[src/rtl/id_ex_hazard_ctrl.sv]
// id_ex_hazard_ctrl: hazard scheduler beside the ID/EX pipeline register.
// Shadows Rd/RegWrite/MemtoReg/SetFlag of the instructions in EX and MEM,
// and produces stall, IF/ID flush, a bubbled control word and registered
// EX-stage forwarding selects.
// Optional feature macro: HAZ_FORWARD_EN (defined = forwarding enabled;
// undefined = forwarding selects tied to 00 and every RAW dependency stalls).
module id_ex_hazard_ctrl #(
   parameter int CTRL_W       = 10,
   parameter int RW_BIT       = 0,
   parameter int MTR_BIT      = 2,
   parameter int MW_BIT       = 3,
   parameter int SF_BIT       = 4,
   parameter int FLUSH_CYCLES = 1,
   parameter int ZR           = 31
) (
   input  logic              clk,
   input  logic              reset,
   input  logic [4:0]        Rn_id,
   input  logic [4:0]        Rm_id,
   input  logic              useA_id,
   input  logic              useB_id,
   input  logic              flag_use_id,
   input  logic [4:0]        Rd_id,
   input  logic [CTRL_W-1:0] control_id,
   input  logic              branch_taken,
   output logic              stall,
   output logic              flush_ifid,
   output logic [CTRL_W-1:0] ctrl_ex_in,
   output logic [1:0]        fwdA_ex,
   output logic [1:0]        fwdB_ex,
   output logic [1:0]        busy_state
);

   localparam logic [1:0] ST_RUN   = 2'b00;
   localparam logic [1:0] ST_STALL = 2'b01;
   localparam logic [1:0] ST_FLUSH = 2'b10;
   localparam logic [1:0] CNT_LOAD = 2'(FLUSH_CYCLES - 1);

   logic [1:0] state;
   logic [1:0] cnt;

   logic [4:0] rd_ex, rd_mem;
   logic       rw_ex, rw_mem;
   logic       sf_ex;

   logic match_ex_a, match_ex_b, match_mem_a, match_mem_b;
   logic flag_haz, raw_haz, bubble;

   // A source hits a shadow entry only if it is read, matches a live write and is not ZR.
   function automatic logic hit(input logic use_s, input logic [4:0] s,
                                input logic [4:0] rd, input logic rw);
      return use_s && (s == rd) && rw && (s != 5'(ZR));
   endfunction

`ifdef HAZ_FORWARD_EN
   logic mtr_ex;
   logic load_use;
   logic unused_mw;
   // MemWrite plays no part in hazard detection; a bubble clears it with the rest.
   assign unused_mw = control_id[MW_BIT];
`else
   logic sf_mem;
   logic [1:0] unused_bits;
   // Without forwarding the producer type is irrelevant: every RAW stalls.
   assign unused_bits = {control_id[MTR_BIT], control_id[MW_BIT]};
`endif

   // Hazard detection and combinational stall/flush/bubble outputs.
   always_comb begin
      match_ex_a  = hit(useA_id, Rn_id, rd_ex, rw_ex);
      match_ex_b  = hit(useB_id, Rm_id, rd_ex, rw_ex);
      match_mem_a = hit(useA_id, Rn_id, rd_mem, rw_mem);
      match_mem_b = hit(useB_id, Rm_id, rd_mem, rw_mem);
      flag_haz    = flag_use_id & sf_ex;
`ifdef HAZ_FORWARD_EN
      load_use    = (match_ex_a | match_ex_b) & mtr_ex;
      raw_haz     = load_use | flag_haz;
`else
      raw_haz     = match_ex_a | match_ex_b | match_mem_a | match_mem_b |
                    flag_haz | (flag_use_id & sf_mem);
`endif
      stall       = raw_haz & ~branch_taken & (state != ST_FLUSH);
      flush_ifid  = branch_taken | (state == ST_FLUSH);
      bubble      = stall | flush_ifid;
      ctrl_ex_in  = bubble ? '0 : control_id;
   end

   assign busy_state = state;

   // Shadow of the EX and MEM stages; bubbles enter with RegWrite/SetFlag clear.
   always_ff @(posedge clk or posedge reset) begin
      if (reset) begin
         rd_ex  <= '0;
         rw_ex  <= 1'b0;
         sf_ex  <= 1'b0;
         rd_mem <= '0;
         rw_mem <= 1'b0;
`ifdef HAZ_FORWARD_EN
         mtr_ex <= 1'b0;
`else
         sf_mem <= 1'b0;
`endif
      end else begin
         rd_ex  <= Rd_id;
         rw_ex  <= ctrl_ex_in[RW_BIT];
         sf_ex  <= ctrl_ex_in[SF_BIT];
         rd_mem <= rd_ex;
         rw_mem <= rw_ex;
`ifdef HAZ_FORWARD_EN
         mtr_ex <= ctrl_ex_in[MTR_BIT];
`else
         sf_mem <= sf_ex;
`endif
      end
   end

   // Scheduler FSM: branch redirect beats RAW stall; FLUSH dwells FLUSH_CYCLES slots.
   always_ff @(posedge clk or posedge reset) begin
      if (reset) begin
         state <= ST_RUN;
         cnt   <= '0;
      end else begin
         case (state)
            ST_RUN: begin
               if (branch_taken) begin
                  state <= ST_FLUSH;
                  cnt   <= CNT_LOAD;
               end else if (raw_haz) begin
                  state <= ST_STALL;
               end
            end
            ST_STALL: begin
               if (branch_taken) begin
                  state <= ST_FLUSH;
                  cnt   <= CNT_LOAD;
               end else if (!raw_haz) begin
                  state <= ST_RUN;
               end
            end
            ST_FLUSH: begin
               if (branch_taken) begin
                  cnt <= CNT_LOAD;
               end else if (cnt == 2'd0) begin
                  state <= ST_RUN;
               end else begin
                  cnt <= cnt - 2'd1;
               end
            end
            default: begin
               state <= ST_RUN;
               cnt   <= '0;
            end
         endcase
      end
   end

`ifdef HAZ_FORWARD_EN
   // Forwarding selects for the instruction entering EX; EX/MEM result beats MEM/WB.
   always_ff @(posedge clk or posedge reset) begin
      if (reset) begin
         fwdA_ex <= 2'b00;
         fwdB_ex <= 2'b00;
      end else if (bubble) begin
         fwdA_ex <= 2'b00;
         fwdB_ex <= 2'b00;
      end else begin
         fwdA_ex <= (match_ex_a & ~mtr_ex) ? 2'b01 : match_mem_a ? 2'b10 : 2'b00;
         fwdB_ex <= (match_ex_b & ~mtr_ex) ? 2'b01 : match_mem_b ? 2'b10 : 2'b00;
      end
   end
`else
   assign fwdA_ex = 2'b00;
   assign fwdB_ex = 2'b00;
`endif

endmodule
[config.mk]
export PLATFORM = asap7
export DESIGN_NAME = id_ex_hazard_ctrl
export DESIGN_NICKNAME = d
export VERILOG_FILES = /design/src/rtl/id_ex_hazard_ctrl.sv
export SDC_FILE = /design/constraint.sdc
export NUM_CORES = 1
export LEC_CHECK = 0
export ABC_CLOCK_PERIOD_IN_PS = 409
export BUFFER_PORTS_ARGS = -buffer_cell BUFx2_ASAP7_75t_R
export CAP_MARGIN = 20
export CORE_MARGIN = 2
export CORE_UTILIZATION = 26
export CORNER = BC
export DETAILED_ROUTE_END_ITERATION = 10
export SETUP_SLACK_MARGIN = 40.0
export SLEW_MARGIN = 20
export SYNTH_ARGS = -nofsm -noshare
export SYNTH_HDL_FRONTEND = slang
export SYNTH_SLANG_ARGS = --single-unit
[constraint.sdc]
# times in ps, capacitances in fF
create_clock -name clk -period 409 [get_ports clk]
set_clock_uncertainty 10 [all_clocks]
set_input_delay 61.35 -clock clk [delete_from_list [all_inputs] [get_ports clk]]
set_output_delay 61.35 -clock clk [all_outputs]
set_load 1 [all_outputs]
==> Yosys cells after proc, flatten, opt, wreduce, memory -nomap -nowiden <==
Index checks and enable logic that the tools add are counted.
{ "classes": {"addsub": 1, "n_mul": 0, "div_mod_pow": 0, "order_cmp": 0, "eq_ne": 15, "shift": 0, "mux": 12, "n_bitwise": 12, "reduce_logical": 17} }
{ "ops": {"columns": ["op", "count"], "rows": [
  ["equality test 5 bit", 4],
  ["2-to-1 mux 2 bit", 9],
  ["logical AND 1 bit", 12],
  ["2-to-1 mux 10 bit", 1],
  ["!= test 5 bit, second input constant", 2],
  ["!= test 3 bit, second input constant", 3],
  ["OR 1 bit", 7],
  ["one-hot mux 2 bit (3 select lines)", 1],
  ["bitwise AND 1 bit", 4],
  ["zero test 2 bit", 2],
  ["!= test 2 x 1 -> 1 bit, second input constant", 2],
  ["!= test 2 bit, second input constant", 2],
  ["one-hot mux 2 bit (2 select lines)", 1],
  ["AND reduction 4 bit", 1],
  ["equality test 2 x 1 -> 1 bit, second input constant", 1],
  ["equality test 2 bit, second input constant", 1],
  ["AND reduction 2 bit", 1],
  ["OR reduction 2 bit", 1],
  ["subtractor 2 x 1 -> 2 bit, second input constant", 1],
  ["inverter 1 bit", 1]
]} }
{ "word_totals": {"register_bits": 18, "latch_bits": 0, "ramBits": 0, "rom_bits": 0, "input_bits": 31, "out_inout_bits": 18, "elab_cells": 65, "memories": 0} }

==> Depth between registers and ports, before layout <==
Gate-level depths: netlist of run 1.
{ "depth": {"word_depth": 13, "depth_mapped": 6, "depth_no_buf": 5} }

==> Worst setup path before layout of run 1 <==
Ideal clock, no wire load.
{ "synth_path": {"path_kind": "input to output", "startpoint": "input Rm_id[0]", "endpoint": "output ctrl_ex_in[4]", "arrival_time_ps": 173.7, "required_time_ps": 337.6, "path_slack_ps": 164.0, "path_stages": 6, "cell_sequence": "XOR2x2 > AND4x1 > AOI22x1 > OA21x2 > BUFx2 > AND4x2"} }
{ "synth_between": {"elab_chain_cells": 13, "elab_cells_between_ends": 18} }
{ "synth_lines": {"columns": ["item", "line", "rtl"], "rows": [
  ["start, declared", "19", "input logic [4:0] Rm_id,"],
  ["equality test 5 bit", "52", "return use_s && (s == rd) && rw && (s != 5'(ZR));"],
  ["logical AND 1 bit (3 in a row)", "52", null],
  ["OR 1 bit (2 in a row)", "79", "raw_haz = match_ex_a | match_ex_b | match_mem_a | match_mem_b |"],
  ["OR 1 bit (*) (2 in a row)", "79", null],
  ["OR 1 bit (*)", "80", "flag_haz | (flag_use_id & sf_mem);"],
  ["bitwise AND 1 bit (*) (2 in a row)", "82", "stall = raw_haz & ~branch_taken & (state != ST_FLUSH);"],
  ["OR 1 bit (*)", "84", "bubble = stall | flush_ifid;"],
  ["2-to-1 mux 10 bit (*)", "85", "ctrl_ex_in = bubble ? '0 : control_id;"],
  ["end, declared", "28", "output logic [CTRL_W-1:0] ctrl_ex_in,"]
]} }
Mark *: on every way between the ends. The rest lies on a longest branch, timed or not.

==> Worst setup path after layout of run 1 <==
{ "layout_path": {"startpoint": "register rd_ex[1]", "endpoint": "output ctrl_ex_in[4]"} }
{ "layout_between": {"elab_chain_cells": 13, "elab_cells_between_ends": 17} }
{ "layout_lines": {"columns": ["item", "line", "rtl"], "rows": [
  ["start, declared", "42", "logic [4:0] rd_ex, rd_mem;"],
  ["start signal, assigned", "104", "rd_ex <= Rd_id;"],
  ["equality test 5 bit", "52", null],
  ["logical AND 1 bit (3 in a row)", "52", null],
  ["OR 1 bit (*) (4 in a row)", "79", null],
  ["OR 1 bit (*)", "80", null],
  ["bitwise AND 1 bit (*) (2 in a row)", "82", null],
  ["OR 1 bit (*)", "84", null],
  ["2-to-1 mux 10 bit (*)", "85", null]
]} }
Marked as above.

==> results of run 1 <==
-- layout make-up --
cell class,instances,area (um2)
clock buffers,3,0.219
flip-flops and latches,18,6.82
tie cells,22,0.962
well taps,54,1.57
repair buffers,44,3.21
multi-input cells,56,7.14
fillers,294,34.8
inverters,18,0.802
-- final timing paths --
kind | depth (start not counted) | startpoint | slack [ps] | end
hold / removal | 1 | Rd_id[4] | 16 | rd_ex[4]
setup / recovery | 6 | rd_ex[1] | 117 | ctrl_ex_in[4]
max in group asynchronous | 2 | reset | 329 | sf_ex
hold reg to reg | 1 | sf_ex | 25 | sf_mem
setup reg to reg | 5 | rd_ex[4] | 218 | sf_ex
min in group asynchronous | 2 | reset | 42 | rd_ex[1]
-- state kept, by name, indices dropped and copies added, names as in the netlist --
name        count
rw_mem          1
rd_mem          5
sf_mem          1
rw_ex           1
cnt             2
sf_ex           1
rd_ex           5
busy_state      2
-- where the power goes --
part | switching, uW | internal (uW)
Clock | 18.7 | 10.0
Combinational | 14.9 | 19.0
Sequential | 3.28 | 50.0
Total | 36.9 | 79.1
-- per-layer routing --
metal	part of all wire	GRT usage	up-vias
M5	0.13	0.0222	0
M3	0.40	0.0547	73
M7	0	0	-
M4	0.095	0.0161	37
M6	0	0	0
M1	-	-	434
M2	0.38	0.0643	589
-- cells in the final DEF (no fill, tap or decap), drive strengths merged --
cell / n
DFFASRHQN: 18
AO21: 2
OA21: 3
OR4: 1
AND4: 16
OR3: 1
OA22: 1
AND5: 2
INV: 18
TIELO: 4
AOI211: 1
NOR2: 3
TIEHI: 18
XOR2: 13
AOI22: 3
NAND2: 1
AND2: 1
BUF: 47
OR2: 2
OA222: 2
XNOR2: 1
AOI21: 3
-- per-stage QoR --
stage                     utilization  hold WS [ps]  std cells  instance area, um2  worst slack (ps)
after floorplan                     -          23.1        121                16.3               164
after global placement          0.370          25.8        212                20.5               132
after detailed placement        0.370          25.6        212                20.5               131
after CTS                       0.374          14.9        215                20.7               117
after global routing            0.374          13.1        215                20.7               110
final                           0.374          15.7        215                20.7               117
-- cells by family after synthesis --
| family | count (synthesis) | synth area share |
|---|---|---|
| AO/OA/AOI/OAI | 15 | 0.126 |
| XOR/XNOR | 14 | 0.149 |
| buffers and inverters | 25 | 0.0897 |
| flip-flops | 18 | 0.442 |
| other | 2 | 0.00567 |
| AND/OR/NAND/NOR | 27 | 0.188 |
-- worst max-delay path, stage by stage, from the launching register on --
cell         delay, ps
DFFASRHQNx1         56
AOI22x1             17
AND5x1              32
AND4x2              29
NOR2x2              19
AND4x2              20
BUFx2               14
==> flow_metrics.tcl, run 1 <==
set metrics [dict create \
    routabilityCongestion 0.518 \
    vdd_ir_drop_max_uv 1160 \
    min_path_type "input pin to flip-flop" \
    drive_gt1_frac 0.497 \
    cts_made_buffers 3 \
    portBuffers 44 \
    syn_inst 101 \
    min_period_ps 292 \
    crit_type "flip-flop to primary output" \
    syn_avg_cell_area_um2 0.153 \
    vias 1133 \
    synth-seq-area-share 0.442 \
    finalSetupViolCount 0 \
    power_density_nw_per_um2 5600 \
    die-width_um 11.7 \
    finalHoldViolations 0 \
    cts_setup_buffers 0 \
    clockBufferDepth 2 \
    relSlewSlack 0.661 \
    ios 49 \
    cts_tree "done" \
    grt_max_degree 19 \
    clock-sinks 18 \
    synth_area_leaders "DFFASRHQNx1 44%, XOR2x2 9.3%, AND4x2 9.1%, INVx1 4.8%, XOR2x1 4.5%" \
    drc 0 \
    avgRoutedWirePerCell_um 1.71 \
    grt_use_total 0.0317 \
    m4WireLength_um 35 \
    grt.overflow.total 0 \
    crit_fanout 12 \
    rsz0062_at_grt "false" \
    core-area_um2 55.5 \
    hpwl_um 319 \
    cts_root_buf "BUFx2" \
    syn_to_final_growth_pct 34.3 \
    power.total_uw 116 \
    period_share 0.714 \
    drt_first_pass_iters 2 \
    routed_wl_um 368 \
    worst_pin_slew_ps 109 \
    die_h_um 11.7 \
    post_cts_resized 0 \
    antenna_cells 0 \
    slew_violations 0 \
    syn-cell-area_um2 15.4 \
    ys.flop_type "DFFASRHQNx1" \
    htreeDepth 1 \
    grt_pass1_vias 1097 \
    critPathCaptureType "primary output" \
    m2Wirelength_um 140 \
    path_clk_slew_ps 21 \
    drtIter0Drc 17 \
    die_area_um2 137 \
    ys_ff_latch 18 \
    viasPerCell 5.27 \
    cp.required_ps 338 \
    arrival_ps 221 \
    synth.most_common_cell "DFFASRHQNx1" \
    synth-async-reset-ratio 1.00 \
    ys_warn_count 1 \
    initial_core_util 0.278 \
    yosys.area.top_type "DFFASRHQNx1" \
    insertion_delay_ps 32 \
    final.setup.tns_ps 0 \
    fmax_ghz 3.43 \
    synthDistinctLibCells 27 \
    power.leakage_uw 0.00997 \
    nets 194 \
    drv_cap 0 \
    num_rows 27 \
    worst_setup_path_start_kind "flip-flop" \
    holdBufCountCts 0 \
    grt_pass1_wl_um 546 \
    outcome "completed" \
    synth_top_cell_area_share 0.442 \
    wl_m3_um 147 \
    yosys-top-cells-count "18 x DFFASRHQNx1, 17 x INVx1, 12 x AND4x2" \
    ant_nets 0 \
]
Note: power is estimated with default switching activity, not from simulation.
==> inputs of run 2 (changes only) <==
- ABC_CLOCK_PERIOD_IN_PS: 409 -> 300
- clock period: 409 -> 300 ps (I/O delays scaled with it)
==> flow_metrics.tcl, run 2 (same netlist as run 1, synthesis figures left out) <==
set metrics [dict create \
    outcome "completed" \
    rr_worst_depth 6 \
    routed_wl_um 391 \
    final.setup.tns_ps 0 \
    avgRoutedWirePerCell_um 1.75 \
    hold_path_depth 2 \
    grt_pass1_wl_um 592 \
    rrSetupSlack_ps 99 \
    p_switching_uw 51.3 \
    min_to "sf_ex" \
    cp_slowest_stage_delay_ps 56 \
    cts_root_buf "BUFx2" \
    relSlewSlack 0.662 \
    finalSetupViolCount 0 \
    htreeDepth 1 \
    layout_commonest_cell "BUFx2" \
    crit_type "flip-flop to primary output" \
    drv_cap 0 \
    period_share 0.893 \
    fin_hold_ws_ps 10.9 \
    largestRegisters "rd_ex (5), rd_mem (5)" \
    grt_max_degree 19 \
    p_int_uw 110 \
    core-area_um2 55.5 \
    finalHoldViolations 0 \
    routabilityCongestion 0.519 \
    comb_power_share 0.308 \
    reg2reg_to "busy_state[0]" \
    timing.critical_path.mode_cell "AND4x2" \
    drtIter0Drc 31 \
    die_h_um 11.7 \
    seqPwrFrac 0.449 \
    clock-sinks 18 \
    die-width_um 11.7 \
    nets 203 \
    vdd_ir_drop_max_uv 1390 \
    grt.overflow.total 0 \
    min_period_ps 268 \
    slew_violations 0 \
    num_rows 27 \
    syn_to_final_growth_pct 40.3 \
    vias 1176 \
    die_area_um2 137 \
    crit_start "rd_ex[1]" \
    regToRegStartpoint "rd_ex[1]" \
    switching_share 0.317 \
    multiInputGateArea_um2 7.41 \
    worst_setup_path_start_kind "flip-flop" \
    antenna_cells 0 \
    hpwl_um 317 \
    ant_nets 0 \
    ios 49 \
    critical_path.cell_chain "AOI22x1 -> AND5x1 -> AND4x2 -> NOR2x2 -> AND4x2 -> BUFx3" \
    grt_use_total 0.0341 \
    initial_core_util 0.278 \
    final_cell_mix "43 x BUFx2, 18 x DFFASRHQNx1, 18 x TIEHIx1" \
    cp.required_ps 245 \
    power.leakage_uw 0.0110 \
    insertion_delay_ps 32 \
    drive_gt1_frac 0.529 \
    rsz0062_at_grt "true" \
    worst_pin_slew_ps 108 \
    p_clk_frac 0.243 \
    regArea_um2 6.82 \
    portBuffers 44 \
    drt_first_pass_iters 3 \
    cpMaxStageDelayCell "DFFASRHQNx1" \
    cts_made_buffers 3 \
    grt_pass1_vias 1177 \
    final.fill_count 300 \
    cts_tree "done" \
    crit_fanout 6 \
    arrival_ps 213 \
    fmax_ghz 3.73 \
    viasPerCell 5.25 \
    clockBufferDepth 2 \
    path_clk_slew_ps 21 \
    hp-start "control_id[4]" \
    power_density_nw_per_um2 7460 \
    drc 0 \
    critPathCaptureType "primary output" \
    min_path_type "input pin to flip-flop" \
]
run 2: worst max-delay path by stage:
stage | endpoint | slack [ps] | depth (start not counted)
finish | ctrl_ex_in[4] | 32 | 6
global route | ctrl_ex_in[4] | 26 | 6
CTS | ctrl_ex_in[0] | 31 | 6
detailed placement | ctrl_ex_in[0] | 54 | 7
global placement | ctrl_ex_in[0] | 56 | 7
floorplan | ctrl_ex_in[4] | 80 | 6
run 2: per-layer routing:
layer / global-route usage / wire [um]
M5: 0.0201 / 44
M7: 0 / 0
M6: 0 / 0
M4: 0.0166 / 37
M3: 0.0638 / 170
M2: 0.0671 / 138
run 2: critical path, delay by kind of cell, from the launching register on:
family,cells,cell delay (ps)
DFF,1,56
AOI/OAI and AO/OA,1,15
and+or+nand+nor,4,96
buffers and inverters,1,13
run 2: per-stage QoR:
| stage | util | setup WS (ps) | instance area (um2) | std cells | total power (uW) |
|---|---|---|---|---|---|
| detailed placement | 0.370 | 54.1 | 20.5 | 212 | 121 |
| floorplan | - | 80.0 | 16.3 | 121 | 104 |
| global route | 0.390 | 25.7 | 21.7 | 224 | 168 |
| CTS | 0.390 | 30.6 | 21.7 | 224 | 163 |
| global placement | 0.370 | 55.5 | 20.5 | 212 | 121 |
| finish | 0.390 | 32.1 | 21.7 | 224 | 162 |
run 2: power by group through the flow:
stage	Combinational (uW)	Sequential [uW]	Clock, uW
global route	52.1	72.9	42.7
detailed placement	46.3	74.6	0
CTS	49.9	72.7	40.4
global placement	46.4	74.6	0
floorplan	30.2	73.9	0
finish	49.7	72.6	39.3
run 2: timing repair:
item | CTS | global route
setup buffers | 2 | 0
pin swaps | 17 | 3
gates resized for setup | 11 | 0
endpoints found under the hold margin | 5 | 0
endpoints found under the setup margin | 11 | 11
gates cloned | 2 | 0
hold buffers | 5 | 0
run 2: cell type report:
cell class,instances,share of cell area
Timing Repair Buffer,51,0.179
Inverter,18,0.0370
Tap cell,54,0.0727
Multi-Input combinational cell,58,0.342
Clock buffer,3,0.0101
Tie cell,22,0.0444
Sequential cell,18,0.315
==> inputs of run 3 (changes only) <==
- ABC_CLOCK_PERIOD_IN_PS: 300 -> 255
- clock period: 300 -> 255 ps (I/O delays scaled with it)
==> flow_metrics.tcl, run 3 (same netlist as run 1, synthesis figures left out) <==
set metrics [dict create \
    ios 49 \
    hold_path_depth 2 \
    switching_share 0.300 \
    crit_fanout 6 \
    worst_pin_slew_ps 107 \
    core-area_um2 55.5 \
    grt_pass1_wl_um 569 \
    dpl.cell_count 212 \
    drtIter0Drc 29 \
    initial_core_util 0.278 \
    failed_checks "negative setup slack" \
    critPathCaptureType "primary output" \
    power.leakage_uw 0.0116 \
    clockBufferDepth 2 \
    vias 1243 \
    crit_type "flip-flop to primary output" \
    rr_worst_depth 6 \
    period_share 1.03 \
    die_area_um2 137 \
    routed_wl_um 404 \
    ant_nets 0 \
    finalWorstSetupSlack_ps -7.70 \
    hp-start "Rd_id[2]" \
    syn_to_final_growth_pct 44.3 \
    comb_power_share 0.289 \
    drt_first_pass_iters 2 \
    min_period_ps 263 \
    finalHoldViolations 0 \
    reg2reg_to "busy_state[0]" \
    routabilityCongestion 0.517 \
    nets 207 \
    worst_setup_path_start_kind "flip-flop" \
    cts_made_buffers 3 \
    drc 0 \
    p_switching_uw 64.1 \
    cts_root_buf "BUFx2" \
    insertion_delay_ps 33 \
    hpwl_um 317 \
    cts_tree "done" \
    arrival_ps 214 \
    num_rows 27 \
    rrSetupSlack_ps 53 \
    seqPwrFrac 0.398 \
    grt_pass1_vias 1118 \
    drive_gt1_frac 0.543 \
    p_clk_frac 0.313 \
    portBuffers 44 \
    min_path_type "input pin to flip-flop" \
    rsz0062_at_grt "true" \
    layout_commonest_cell "BUFx2" \
    antenna_cells 0 \
    fmax_ghz 3.81 \
    path_clk_slew_ps 23 \
    min_to "rd_ex[2]" \
    grt.overflow.total 0 \
    regToRegStartpoint "rd_ex[0]" \
    die_h_um 11.7 \
    finalSetupViolCount 11 \
    die-width_um 11.7 \
    vdd_ir_drop_max_uv 2530 \
    avgRoutedWirePerCell_um 1.76 \
    viasPerCell 5.43 \
    final_cell_mix "41 x BUFx2, 18 x DFFASRHQNx1, 18 x TIEHIx1" \
    post-place-ws_ps 22.5 \
    p_int_uw 149 \
    relSlewSlack 0.665 \
    clock-sinks 18 \
    htreeDepth 1 \
    largestRegisters "rd_ex (5), rd_mem (5)" \
    power_density_nw_per_um2 9590 \
    outcome "finished with violations" \
    final_cell_count_no_fill 229 \
    cp.required_ps 207 \
    slew_violations 0 \
    grt_use_total 0.0328 \
    drv_cap 0 \
    grt_max_degree 19 \
]
## run 3: critical path, stage by stage (launching register included)
cell         delay [ps]
DFFASRHQNx1          53
AOI22x1              15
AND5x1               31
AND4x2               34
NOR2x2               16
AND4x2               17
BUFx3                13
## run 3: worst max-delay path by stage
stage | startpoint | to | slack [ps] | cells past startpoint
final | rd_mem[1] | ctrl_ex_in[0] | -8 | 6
after global routing | rd_ex[0] | ctrl_ex_in[0] | -14 | 6
after CTS | rd_ex[4] | ctrl_ex_in[4] | -9 | 6
after detailed placement | Rn_id[2] | ctrl_ex_in[4] | 23 | 7
after global placement | Rn_id[2] | ctrl_ex_in[0] | 24 | 7
after floorplan | rd_ex[0] | ctrl_ex_in[4] | 42 | 6
## run 3: routing by layer
| layer | GRT usage | vias up | wire (um) |
|---|---|---|---|
| M1 | - | 464 | - |
| M2 | 0.0635 | 655 | 139 |
| M3 | 0.0605 | 90 | 178 |
| M4 | 0.0190 | 34 | 47 |
| M5 | 0.0192 | 0 | 39 |
| M6 | 0 | 0 | 0 |
| M7 | 0 | - | 0 |
## run 3: power by group through the flow
stage	Clock [uW]	Sequential, uW	Combinational [uW]
after floorplan	0	87.0	35.6
after global placement	0	87.8	54.5
after detailed placement	0	87.8	54.6
after CTS	68.2	85.3	59.4
after global routing	71.8	85.4	64.6
final	66.8	85.0	61.7
## run 3: final cells by class
| cell class | instances | area (um2) |
|---|---|---|
| Clock buffer | 4 | 0.394 |
| Fill cell | 315 | 33.2 |
| Inverter | 18 | 0.802 |
| Multi-Input combinational cell | 58 | 7.41 |
| Sequential cell | 18 | 6.82 |
| Tap cell | 54 | 1.57 |
| Tie cell | 22 | 0.962 |
| Timing Repair Buffer | 55 | 4.32 |
## run 3: stage by stage
| stage | power (uW) | cell area (um2) | util | hold slack [ps] | setup TNS (ps) |
|---|---|---|---|---|---|
| after floorplan | 123 | 16.3 | - | 18.3 | 0 |
| after global placement | 142 | 20.5 | 0.370 | 25.7 | 0 |
| after detailed placement | 142 | 20.5 | 0.370 | 25.5 | 0 |
| after CTS | 213 | 21.9 | 0.395 | 2.19 | -84.5 |
| after global routing | 222 | 22.3 | 0.401 | 0.722 | -136 |
| final | 214 | 22.3 | 0.401 | 3.16 | -64.0 |
## run 3: what timing repair did
| action | CTS | global route |
|---|---|---|
| hold buffers | 5 | 0 |
| setup endpoints to repair | 12 | 12 |
| pin swaps | 17 | 5 |
| endpoints found under the hold margin | 5 | 0 |
| gates cloned | 1 | 1 |
| setup buffers | 3 | 3 |
| gates resized for setup | 13 | 0 |
